File: src/rtl/serial_add16.sv
// Serial 16-bit adder that time-shares an external 4-bit adder slice,
// feeding it one nibble per cycle from least to most significant.
module serial_add16 (
    input  logic        Clk,
    input  logic        Rst,
    input  logic        Start,
    input  logic [15:0] X,
    input  logic [15:0] Y,
    input  logic        Cin,
    output logic [3:0]  SliceX,
    output logic [3:0]  SliceY,
    output logic        SliceCin,
    input  logic [3:0]  SliceSum,
    input  logic        SliceCout,
    output logic        Busy,
    output logic        Done,
    output logic [15:0] Sum,
    output logic        Cout,
    output logic        Ovf
);

    typedef enum logic [1:0] {
        IDLE = 2'd0,
        RUN  = 2'd1,
        DONE = 2'd2
    } state_t;

    state_t      state_q, state_d;
    logic [15:0] a_q, a_d;
    logic [15:0] b_q, b_d;
    logic        carry_q, carry_d;
    logic [1:0]  k_q, k_d;
    logic [15:0] partial_q, partial_d;
    logic [15:0] sum_q, sum_d;
    logic        cout_q, cout_d;
    logic        ovf_q, ovf_d;
    logic [3:0]  nibBase;

    assign nibBase = {k_q, 2'b00};

    always_ff @(posedge Clk) begin
        if (Rst) begin
            state_q   <= IDLE;
            a_q       <= 16'h0000;
            b_q       <= 16'h0000;
            carry_q   <= 1'b0;
            k_q       <= 2'd0;
            partial_q <= 16'h0000;
            sum_q     <= 16'h0000;
            cout_q    <= 1'b0;
            ovf_q     <= 1'b0;
        end else begin
            state_q   <= state_d;
            a_q       <= a_d;
            b_q       <= b_d;
            carry_q   <= carry_d;
            k_q       <= k_d;
            partial_q <= partial_d;
            sum_q     <= sum_d;
            cout_q    <= cout_d;
            ovf_q     <= ovf_d;
        end
    end

    // The slice sees only the current nibble while running; outside RUN it is driven to 0.
    always_comb begin
        state_d   = state_q;
        a_d       = a_q;
        b_d       = b_q;
        carry_d   = carry_q;
        k_d       = k_q;
        partial_d = partial_q;
        sum_d     = sum_q;
        cout_d    = cout_q;
        ovf_d     = ovf_q;
        SliceX    = 4'h0;
        SliceY    = 4'h0;
        SliceCin  = 1'b0;
        Busy      = 1'b0;
        Done      = 1'b0;

        case (state_q)
            RUN: begin
                Busy      = 1'b1;
                SliceX    = a_q[nibBase +: 4];
                SliceY    = b_q[nibBase +: 4];
                SliceCin  = carry_q;
                partial_d[nibBase +: 4] = SliceSum;
                carry_d   = SliceCout;
                k_d       = k_q + 2'd1;
                if (k_q == 2'd3) begin
                    sum_d   = {SliceSum, partial_q[11:0]};
                    cout_d  = SliceCout;
                    ovf_d   = (a_q[15] == b_q[15]) && (SliceSum[3] != a_q[15]);
                    state_d = DONE;
                end
            end
            default: begin
                Done = (state_q == DONE);
                if (Start) begin
                    a_d     = X;
                    b_d     = Y;
                    carry_d = Cin;
                    k_d     = 2'd0;
                    state_d = RUN;
                end else begin
                    state_d = IDLE;
                end
            end
        endcase
    end

    assign Sum  = sum_q;
    assign Cout = cout_q;
    assign Ovf  = ovf_q;

endmodule

File: config.mk
export PLATFORM = asap7
export DESIGN_NAME = serial_add16
export DESIGN_NICKNAME = d
export VERILOG_FILES = /design/src/rtl/serial_add16.sv
export SDC_FILE = /design/constraint.sdc
export NUM_CORES = 1
export LEC_CHECK = 0
export BUFFER_PORTS_ARGS = -buffer_cell BUFx2_ASAP7_75t_R
export CAP_MARGIN = 20
export CORE_MARGIN = 2
export CORE_UTILIZATION = 40
export CORNER = BC
export DETAILED_ROUTE_END_ITERATION = 6
export SLEW_MARGIN = 5
export SYNTH_ARGS = -nofsm -noshare
export SYNTH_HDL_FRONTEND = slang
export SYNTH_SLANG_ARGS = --single-unit
export TNS_END_PERCENT = 30
File: constraint.sdc
# times in ps, capacitances in fF
create_clock -name Clk -period 190 [get_ports Clk]
set_input_delay 38 -clock Clk [delete_from_list [all_inputs] [get_ports Clk]]
set_output_delay 38 -clock Clk [all_outputs]
set_load 5 [all_outputs]
==> impl_metrics.ini, run 1 <==
[cells_and_area]
num_antenna_cells = 0
num-fill-cells = 602
drive_above_1_share_pct = 43.6
final_util_pct = 50.3
final_area_um2 = 57.5
nNetsFinal = 469
syn_to_final_growth_pct = 19.9

[critical_path]
cp_top_family = flip-flops
slowest_stage = DFFHQNx2
crit_chain = BUFx6f, NAND2x2, OA211x2, OA21x2, BUFx6f
end_kind = primary output
path_class = flop to primary output
cp.arrival_ps = 188
crit_top_cell = BUFx6f
slowest_delay_ps = 52
worstReg2RegStart = k_q[0]$_SDFFE_PP0P_
r2r_end = Sum[11]$_SDFFE_PP0P_
reg2regPathDepth = 4
critPathLaunchType = flop
cp_max_fo = 8
reg2reg_slack_ps = 16
cp_data_required_time_ps = 152
crit_buf_inv = 2

[synthesis]
synth.ff_latch_count = 67
synth_area_leaders = DFFHQNx1 41%, OA211x2 15%, AOI211x1 12%, INVx1 8.2%, OAI22x1 5.5%
synth_most_common_cell = INVx1
yosysWarningCount = 1
synth_ff_type = DFFHQNx1
async_reset_ff_share_pct = 0
synth_compound_area_share_pct = 36.1
synth_cells = 362
synth_nets = 403
synth-xor-area-share_pct = 0
synth_cell_types = 23
netlist_area_um2 = 48.0
avgSynthCellArea_um2 = 0.133
synth_comb_area_leader = compound AO/OA/AOI/OAI gates
synth-adder-area-share_pct = 0
synth-simple-area-share_pct = 8.44
synth_top_area_share_pct = 40.7
synth_commonest_cells = 90 x INVx1, 67 x DFFHQNx1, 63 x OA211x2
yosysTopAreaCell = DFFHQNx1
ys_seq_area_share_pct = 40.7

[die]
initial_utilization_pct = 42.0
die_w_um = 15.0
die_h_um = 15.0
num_rows = 39
num_io_pins = 70
placeableCoreArea_um2 = 114
die_area_um2 = 224

[clock_network]
clk_latency_ps = 47
root_buffer = BUFx4
cts_setup_buffers = 0
clock_path_buffers = 2
cts.clk_slew.worst_paths_ps = 18
cts_tree = built
cts_buffers = 9
ctsHoldBuffers = 0
h-tree-depth = 3
cts_sinks = 67

[run]
max_cap_viol_count = 0

[power]
power_density_nw_per_um2 = 22100
p_leak_nw = 33.4
power_w = 0.00127
peakVddDrop_uv = 8440

[grt]
grt_max_degree = 52
grt_pass1_wl_um = 1680
overflow = 0
first_global_vias = 3219
grt_usage_pct = 5.70

[timing]
skew_ps = 2.95
hold_viol_final = 0
slew_violations = 0
period_share_pct = 119
relSlewSlack_pct = 72.2
clock.fmax_ghz = 4.43
rsz0062_at_grt = yes
setup_viol = 10
worst_hold_slack_ps = 4.08
post-route-min-period_ps = 226
tightest_slew_ps = 89.0
finalWorstSetupSlack_ps = -35.6

[outcome]
violations = setup timing
status = finished, violations left

[placement]
place.gp.congestion = 0.548
port_buffers = 69
post_dp_cell_area_um2 = 54.0
hpwl_um = 742
dp_slack_ps = 12.0

[routing]
vias = 3455
ant_nets = 0
wl_um = 1050
firstDrtPassIters = 2
drt_iter0_drc = 87
wl_per_cell_um = 2.06
drcViolationCount = 0
vias_per_cell = 6.76

[hold_path]
hold_class = primary input to flop
worstHoldEndpoint = Cout$_SDFFE_PP0P_
hold_path_depth = 3
hold_start = SliceCout
[where the power goes]
group	total [W]	internal, W	switching, W
clock	0.000495	0.000271	0.000224
combinational	0.000194	0.0000944	0.0000991
sequential	0.000585	0.000563	0.0000218
total	0.00127	0.000928	0.000345
[registers in the layout, summed over array words and instances (netlist names), 2 cells and up]
name       flops
b_q           16
state_q        2
a_q           16
partial_q     12
Sum           16
k_q            2
[per-stage QoR]
stage / instances / TNS [ps]
after floorplan: 362 / 0
after global placement: 493 / 0
after detailed placement: 493 / 0
after CTS: 511 / -291
after global routing: 511 / -353
final: 511 / -291
[worst register-to-register path: stages (launching register included)]
cell and delay [ps]:
DFFHQNx2 53, BUFx3 25, OR5x1 39, BUFx3 28
OAI22x1 19
[kinds of logic after synthesis]
family | Yosys count
AOI/OAI and AO/OA | 128
buffers and inverters | 124
DFF | 67
and+or+nand+nor | 43
[timing repair]
item | in CTS | in global routing
endpoints found under the setup margin | 11 | 11
cloned | 2 | 0
pin swaps | 6 | 5
gates resized for setup | 37 | 1
[final cells by class]
class	instances	area, um^2	share of cell area (%)
clock inverter	4	0.627	1.09
timing repair buffer	88	7.64	13.3
tap	78	2.27	3.95
sequential	67	19.6	34.0
inverter	91	4.05	7.05
multi-input combinational	171	21.5	37.5
clock buffer	12	1.82	3.17
[layer usage]
metal	wire, um	GRT usage, %	vias up
M4	101	2.84	44
M3	474	10.4	180
M1	-	-	1380
M5	47	2.09	0
M6	0	0	0
M7	0	0	-
M2	429	12.8	1851
[layout by cell type (no fill, tap or decap), drive strengths merged]
| cell type | instances |
|---|---|
| AND2 | 3 |
| AND3 | 3 |
| AND4 | 2 |
| AO21 | 2 |
| AO31 | 1 |
| AOI211 | 32 |
| BUF | 100 |
| CKINVDC | 1 |
| DFFHQN | 67 |
| INV | 94 |
| NAND2 | 18 |
| NOR2 | 2 |
| OA21 | 11 |
| OA211 | 63 |
| OA31 | 1 |
| OAI22 | 18 |
| OR3 | 2 |
| OR4 | 8 |
| OR5 | 5 |
[worst max-delay path by stage]
stage | from | end | slack [ps] | cells past startpoint
after floorplan | k_q[0]$_SDFFE_PP0P_ | SliceX[0] | 12 | 5
after global placement | k_q[0]$_SDFFE_PP0P_ | SliceY[0] | 14 | 5
after detailed placement | k_q[1]$_SDFFE_PP0P_ | SliceY[2] | 12 | 4
after CTS | k_q[0]$_SDFFE_PP0P_ | SliceY[1] | -35 | 5
after global routing | k_q[0]$_SDFFE_PP0P_ | SliceY[1] | -41 | 5
final | k_q[0]$_SDFFE_PP0P_ | SliceY[1] | -36 | 5
Power figures use the tool's default switching activity.
==> run 2: changes to the inputs <==
--- a/config.mk
+++ b/config.mk
@@ -8,9 +8,11 @@
 export BUFFER_PORTS_ARGS = -buffer_cell BUFx2_ASAP7_75t_R
 export CAP_MARGIN = 20
 export CORE_MARGIN = 2
-export CORE_UTILIZATION = 40
+export CORE_UTILIZATION = 55
 export CORNER = BC
+export CTS_CLUSTER_DIAMETER = 40
 export DETAILED_ROUTE_END_ITERATION = 6
+export PLACE_DENSITY = 0.8
 export SLEW_MARGIN = 5
 export SYNTH_ARGS = -nofsm -noshare
 export SYNTH_HDL_FRONTEND = slang
==> impl_metrics.ini, run 2 (synthesis results as in run 1) <==
[critical_path]
worstReg2RegStart = k_q[0]$_SDFFE_PP0P_
reg2regPathDepth = 5
critPathLaunchType = flop
path_class = flop to primary output
cp_max_fo = 9
end_kind = primary output
crit_top_cell = BUFx6f
slowest_delay_ps = 54
r2r_end = Ovf$_SDFFE_PP0P_
reg2reg_slack_ps = -4
cp.arrival_ps = 188
cp_data_required_time_ps = 152
crit_chain = BUFx6f, NAND2x1, OA211x2, OA21x2, BUFx6f
slowest_stage = DFFHQNx2

[placement]
hpwl_um = 699
post_dp_cell_area_um2 = 53.5
port_buffers = 69
dp.cells = 481
dp_slack_ps = 9.94
place.gp.congestion = 0.545

[routing]
vias = 3480
wl_per_cell_um = 1.95
drt_iter0_drc = 185
drcViolationCount = 0
ant_nets = 0
wl_um = 974
vias_per_cell = 6.96
firstDrtPassIters = 3

[clock_network]
root_buffer = BUFx2
cts_tree = built
cts_sinks = 67
clk_latency_ps = 46
cts_buffers = 9
clock_path_buffers = 2
cts.clk_slew.worst_paths_ps = 25
h-tree-depth = 3

[power]
p_leak_nw = 33.3
peakVddDrop_uv = 6990
power_density_nw_per_um2 = 21800

[timing]
finalWorstSetupSlack_ps = -36.4
hold_viol_final = 0
relSlewSlack_pct = 69.2
tightest_slew_ps = 98.5
slew_violations = 0
post-route-min-period_ps = 226
period_share_pct = 119
setup_viol = 21
rsz0062_at_grt = yes
skew_ps = 3.49
clock.fmax_ghz = 4.42

[cells_and_area]
nNetsFinal = 468
fin_cells = 500
final_area_um2 = 56.8
syn_to_final_growth_pct = 18.3
final_util_pct = 66.6
final_common_cell = INVx1
final_cell_mix = 88 x INVx1, 71 x BUFx2, 65 x DFFHQNx1
drive_above_1_share_pct = 43.3
num-fill-cells = 419
num_antenna_cells = 0

[die]
die_h_um = 13.3
placeableCoreArea_um2 = 85.3
num_io_pins = 70
die_area_um2 = 178
num_rows = 34
die_w_um = 13.3
initial_utilization_pct = 56.3

[grt]
grt_max_degree = 52
grt_usage_pct = 6.55
use_m2_pct = 14.0
overflow = 0
m4_usage_pct = 3.17
grt_pass1_wl_um = 1550
grt_use_m3_pct = 12.3
busiest_layer = M2
first_global_vias = 3220

[run]
max_cap_viol_count = 0

[outcome]
status = finished, violations left
violations = setup timing

[hold_path]
hold_path_depth = 3
hold_class = primary input to flop
hold_start = SliceCout
worstHoldEndpoint = Cout$_SDFFE_PP0P_
==> run 2: cell types whose count changed in the layout (fill, tap and decap cells not counted), sizes merged <==
cell and change:
BUF +2, INV -2, CKINVDC -1
==> run 2: worst max path at each step <==
stage,startpoint,endpoint,slack (ps),cells after the start
after floorplan,k_q[0]$_SDFFE_PP0P_,SliceX[0],12,5
after global placement,k_q[1]$_SDFFE_PP0P_,SliceY[2],11,4
after detailed placement,k_q[1]$_SDFFE_PP0P_,SliceY[1],10,4
after CTS,k_q[0]$_SDFFE_PP0P_,SliceY[2],-37,5
after global routing,k_q[0]$_SDFFE_PP0P_,SliceX[0],-42,5
final,k_q[0]$_SDFFE_PP0P_,SliceY[2],-36,5
==> run 2: layer usage <==
layer  part of all wire (%)  wire length (um)
M7                        0                 0
M6                        0                 0
M5                      4.8                47
M4                       11               109
M3                       47               453
M2                       37               363
==> run 2: timing repair <==
action	4_1_cts	5_1_grt
cloned	0	2
resized for setup	35	3
endpoints found under the setup margin	11	18
setup buffers	1	0
hold buffers	0	0
pin swaps	4	2
==> run 2: cell type report <==
| type | instances | area (um^2) | area share (%) |
|---|---|---|---|
| clock inverters | 1 | 0.0729 | 0.128 |
| repair buffers | 87 | 7.61 | 13.4 |
| clock buffers | 15 | 2.03 | 3.57 |
| multi-input cells | 171 | 21.5 | 37.8 |
| inverters | 91 | 4.05 | 7.14 |
| flip-flops and latches | 67 | 19.6 | 34.4 |
| well taps | 68 | 1.98 | 3.49 |
==> run 2: critical path: cells and delay by family, from the launching register on <==
family	cells	cell delay, ps
flip-flops	1	54
AND/OR/NAND/NOR	1	7
buffers and inverters	2	34
AO/OA/AOI/OAI	2	44
==> run 2: through the flow <==
step / setup TNS (ps) / total power (W) / hold slack (ps)
floorplan: 0 / 0.000747 / 34.3
global placement: 0 / 0.000781 / 35.2
detailed placement: 0 / 0.000783 / 35.2
CTS: -298 / 0.00124 / 1.86
global route: -453 / 0.00126 / 1.10
finish: -330 / 0.00124 / 2.65
==> run 2: where the power goes <==
group	internal [W]	switching, W	total [W]
Sequential	0.000562	0.0000218	0.000583
Combinational	0.0000937	0.0000981	0.000192
Clock	0.000266	0.000196	0.000462
==> run 3: changes to the inputs <==
--- a/config.mk
+++ b/config.mk
@@ -13,6 +13,7 @@
 export CTS_CLUSTER_DIAMETER = 40
 export DETAILED_ROUTE_END_ITERATION = 6
 export PLACE_DENSITY = 0.8
+export SKIP_CTS_REPAIR_TIMING = 1
 export SLEW_MARGIN = 5
 export SYNTH_ARGS = -nofsm -noshare
 export SYNTH_HDL_FRONTEND = slang
==> impl_metrics.ini, run 3 (synthesis results as in run 1) <==
[cells_and_area]
nNetsFinal = 471
final_cell_mix = 88 x INVx1, 70 x BUFx2, 65 x DFFHQNx1
drive_above_1_share_pct = 43.7
syn_to_final_growth_pct = 19.2
final_util_pct = 67.1
num-fill-cells = 419
num_antenna_cells = 0
final_area_um2 = 57.2
final_common_cell = INVx1

[grt]
grt_max_degree = 52
grt_usage_pct = 6.51
first_global_vias = 3209
overflow = 0
grt_pass1_wl_um = 1540

[critical_path]
slowest_stage = DFFHQNx2
cp_data_required_time_ps = 152
reg2regPathDepth = 6
crit_chain = BUFx6f, NAND2x1, OA211x2, OA21x2, BUFx6f
path_class = flop to primary output
end_kind = primary output
critPathLaunchType = flop
cp_max_fo = 7
cp.arrival_ps = 193
crit_top_cell = BUFx6f
slowest_delay_ps = 60

[clock_network]
clock_path_buffers = 2
h-tree-depth = 3
clk_latency_ps = 46
cts_sinks = 67
cts_tree = built
root_buffer = BUFx2
cts_buffers = 9
cts.clk_slew.worst_paths_ps = 25

[timing]
post-route-min-period_ps = 231
tightest_slew_ps = 97.0
setup_viol = 30
slew_violations = 0
finalWorstSetupSlack_ps = -41.3
tns_ps = -625
clock.fmax_ghz = 4.32
hold_viol_final = 0
skew_ps = 3.53
relSlewSlack_pct = 69.7
period_share_pct = 122
rsz0062_at_grt = yes

[die]
num_io_pins = 70
num_rows = 34
initial_utilization_pct = 56.3
die_w_um = 13.3
die_h_um = 13.3
placeableCoreArea_um2 = 85.3
die_area_um2 = 178

[power]
p_leak_nw = 33.9
power_density_nw_per_um2 = 21700
peakVddDrop_uv = 6980
power_w = 0.00124

[outcome]
status = finished, violations left
violations = setup timing

[routing]
vias_per_cell = 6.92
vias = 3483
drcViolationCount = 0
wl_um = 989
firstDrtPassIters = 3
wl_per_cell_um = 1.97
drt_iter0_drc = 127
ant_nets = 0

[hold_path]
hold_path_depth = 3
hold_class = primary input to flop

[placement]
port_buffers = 69
hpwl_um = 699
post_dp_cell_area_um2 = 53.5
place.gp.congestion = 0.545
dp_slack_ps = 9.94

[run]
max_cap_viol_count = 0
[run 3: worst max-delay path: cells and delay by family, from the launching register on]
family	cells	cell delay (ps)
AND/OR/NAND/NOR	1	7
flip-flops	1	60
buffers and inverters	2	34
AO/OA/AOI/OAI	2	44
[run 3: metrics by stage]
stage	hold slack, ps	cells
2_1_floorplan	34.3	362
3_3_place_gp	35.2	481
3_5_place_dp	35.2	481
4_1_cts	1.86	497
5_1_grt	1.10	503
6_report	2.55	503
[run 3: power breakdown]
part,switching (W),internal (W)
clock network,0.000195,0.000266
registers,0.0000225,0.000562
logic,0.0000985,0.0000973
[run 3: final timing paths]
kind,to,slack (ps),startpoint
setup / recovery,SliceX[0],-41,k_q[0]$_SDFFE_PP0P_
hold / removal,Cout$_SDFFE_PP0P_,3,SliceCout
setup reg to reg,Sum[9]$_SDFFE_PP0P_,-20,k_q[0]$_SDFFE_PP0P_
hold reg to reg,Sum[6]$_SDFFE_PP0P_,33,partial_q[6]$_SDFFE_PP0P_
[run 3: layout make-up]
cell class                      instances  area, um^2  share of cell area (%)
Clock buffer                           15        2.03                    3.54
Timing Repair Buffer                   90        8.00                    14.0
Clock inverter                          1      0.0729                   0.127
Tap cell                               68        1.98                    3.47
Multi-Input combinational cell        171        21.5                    37.6
Sequential cell                        67        19.6                    34.2
Inverter                               91        4.05                    7.09
[run 3: per-layer routing]
| metal | global-route usage, % | up-vias | wire [um] |
|---|---|---|---|
| M3 | 12.4 | 209 | 462 |
| M4 | 3.15 | 51 | 112 |
| M5 | 2.63 | 0 | 46 |
| M6 | 0 | 0 | 0 |
| M7 | 0 | - | 0 |
| M1 | - | 1384 | - |
| M2 | 13.8 | 1839 | 367 |
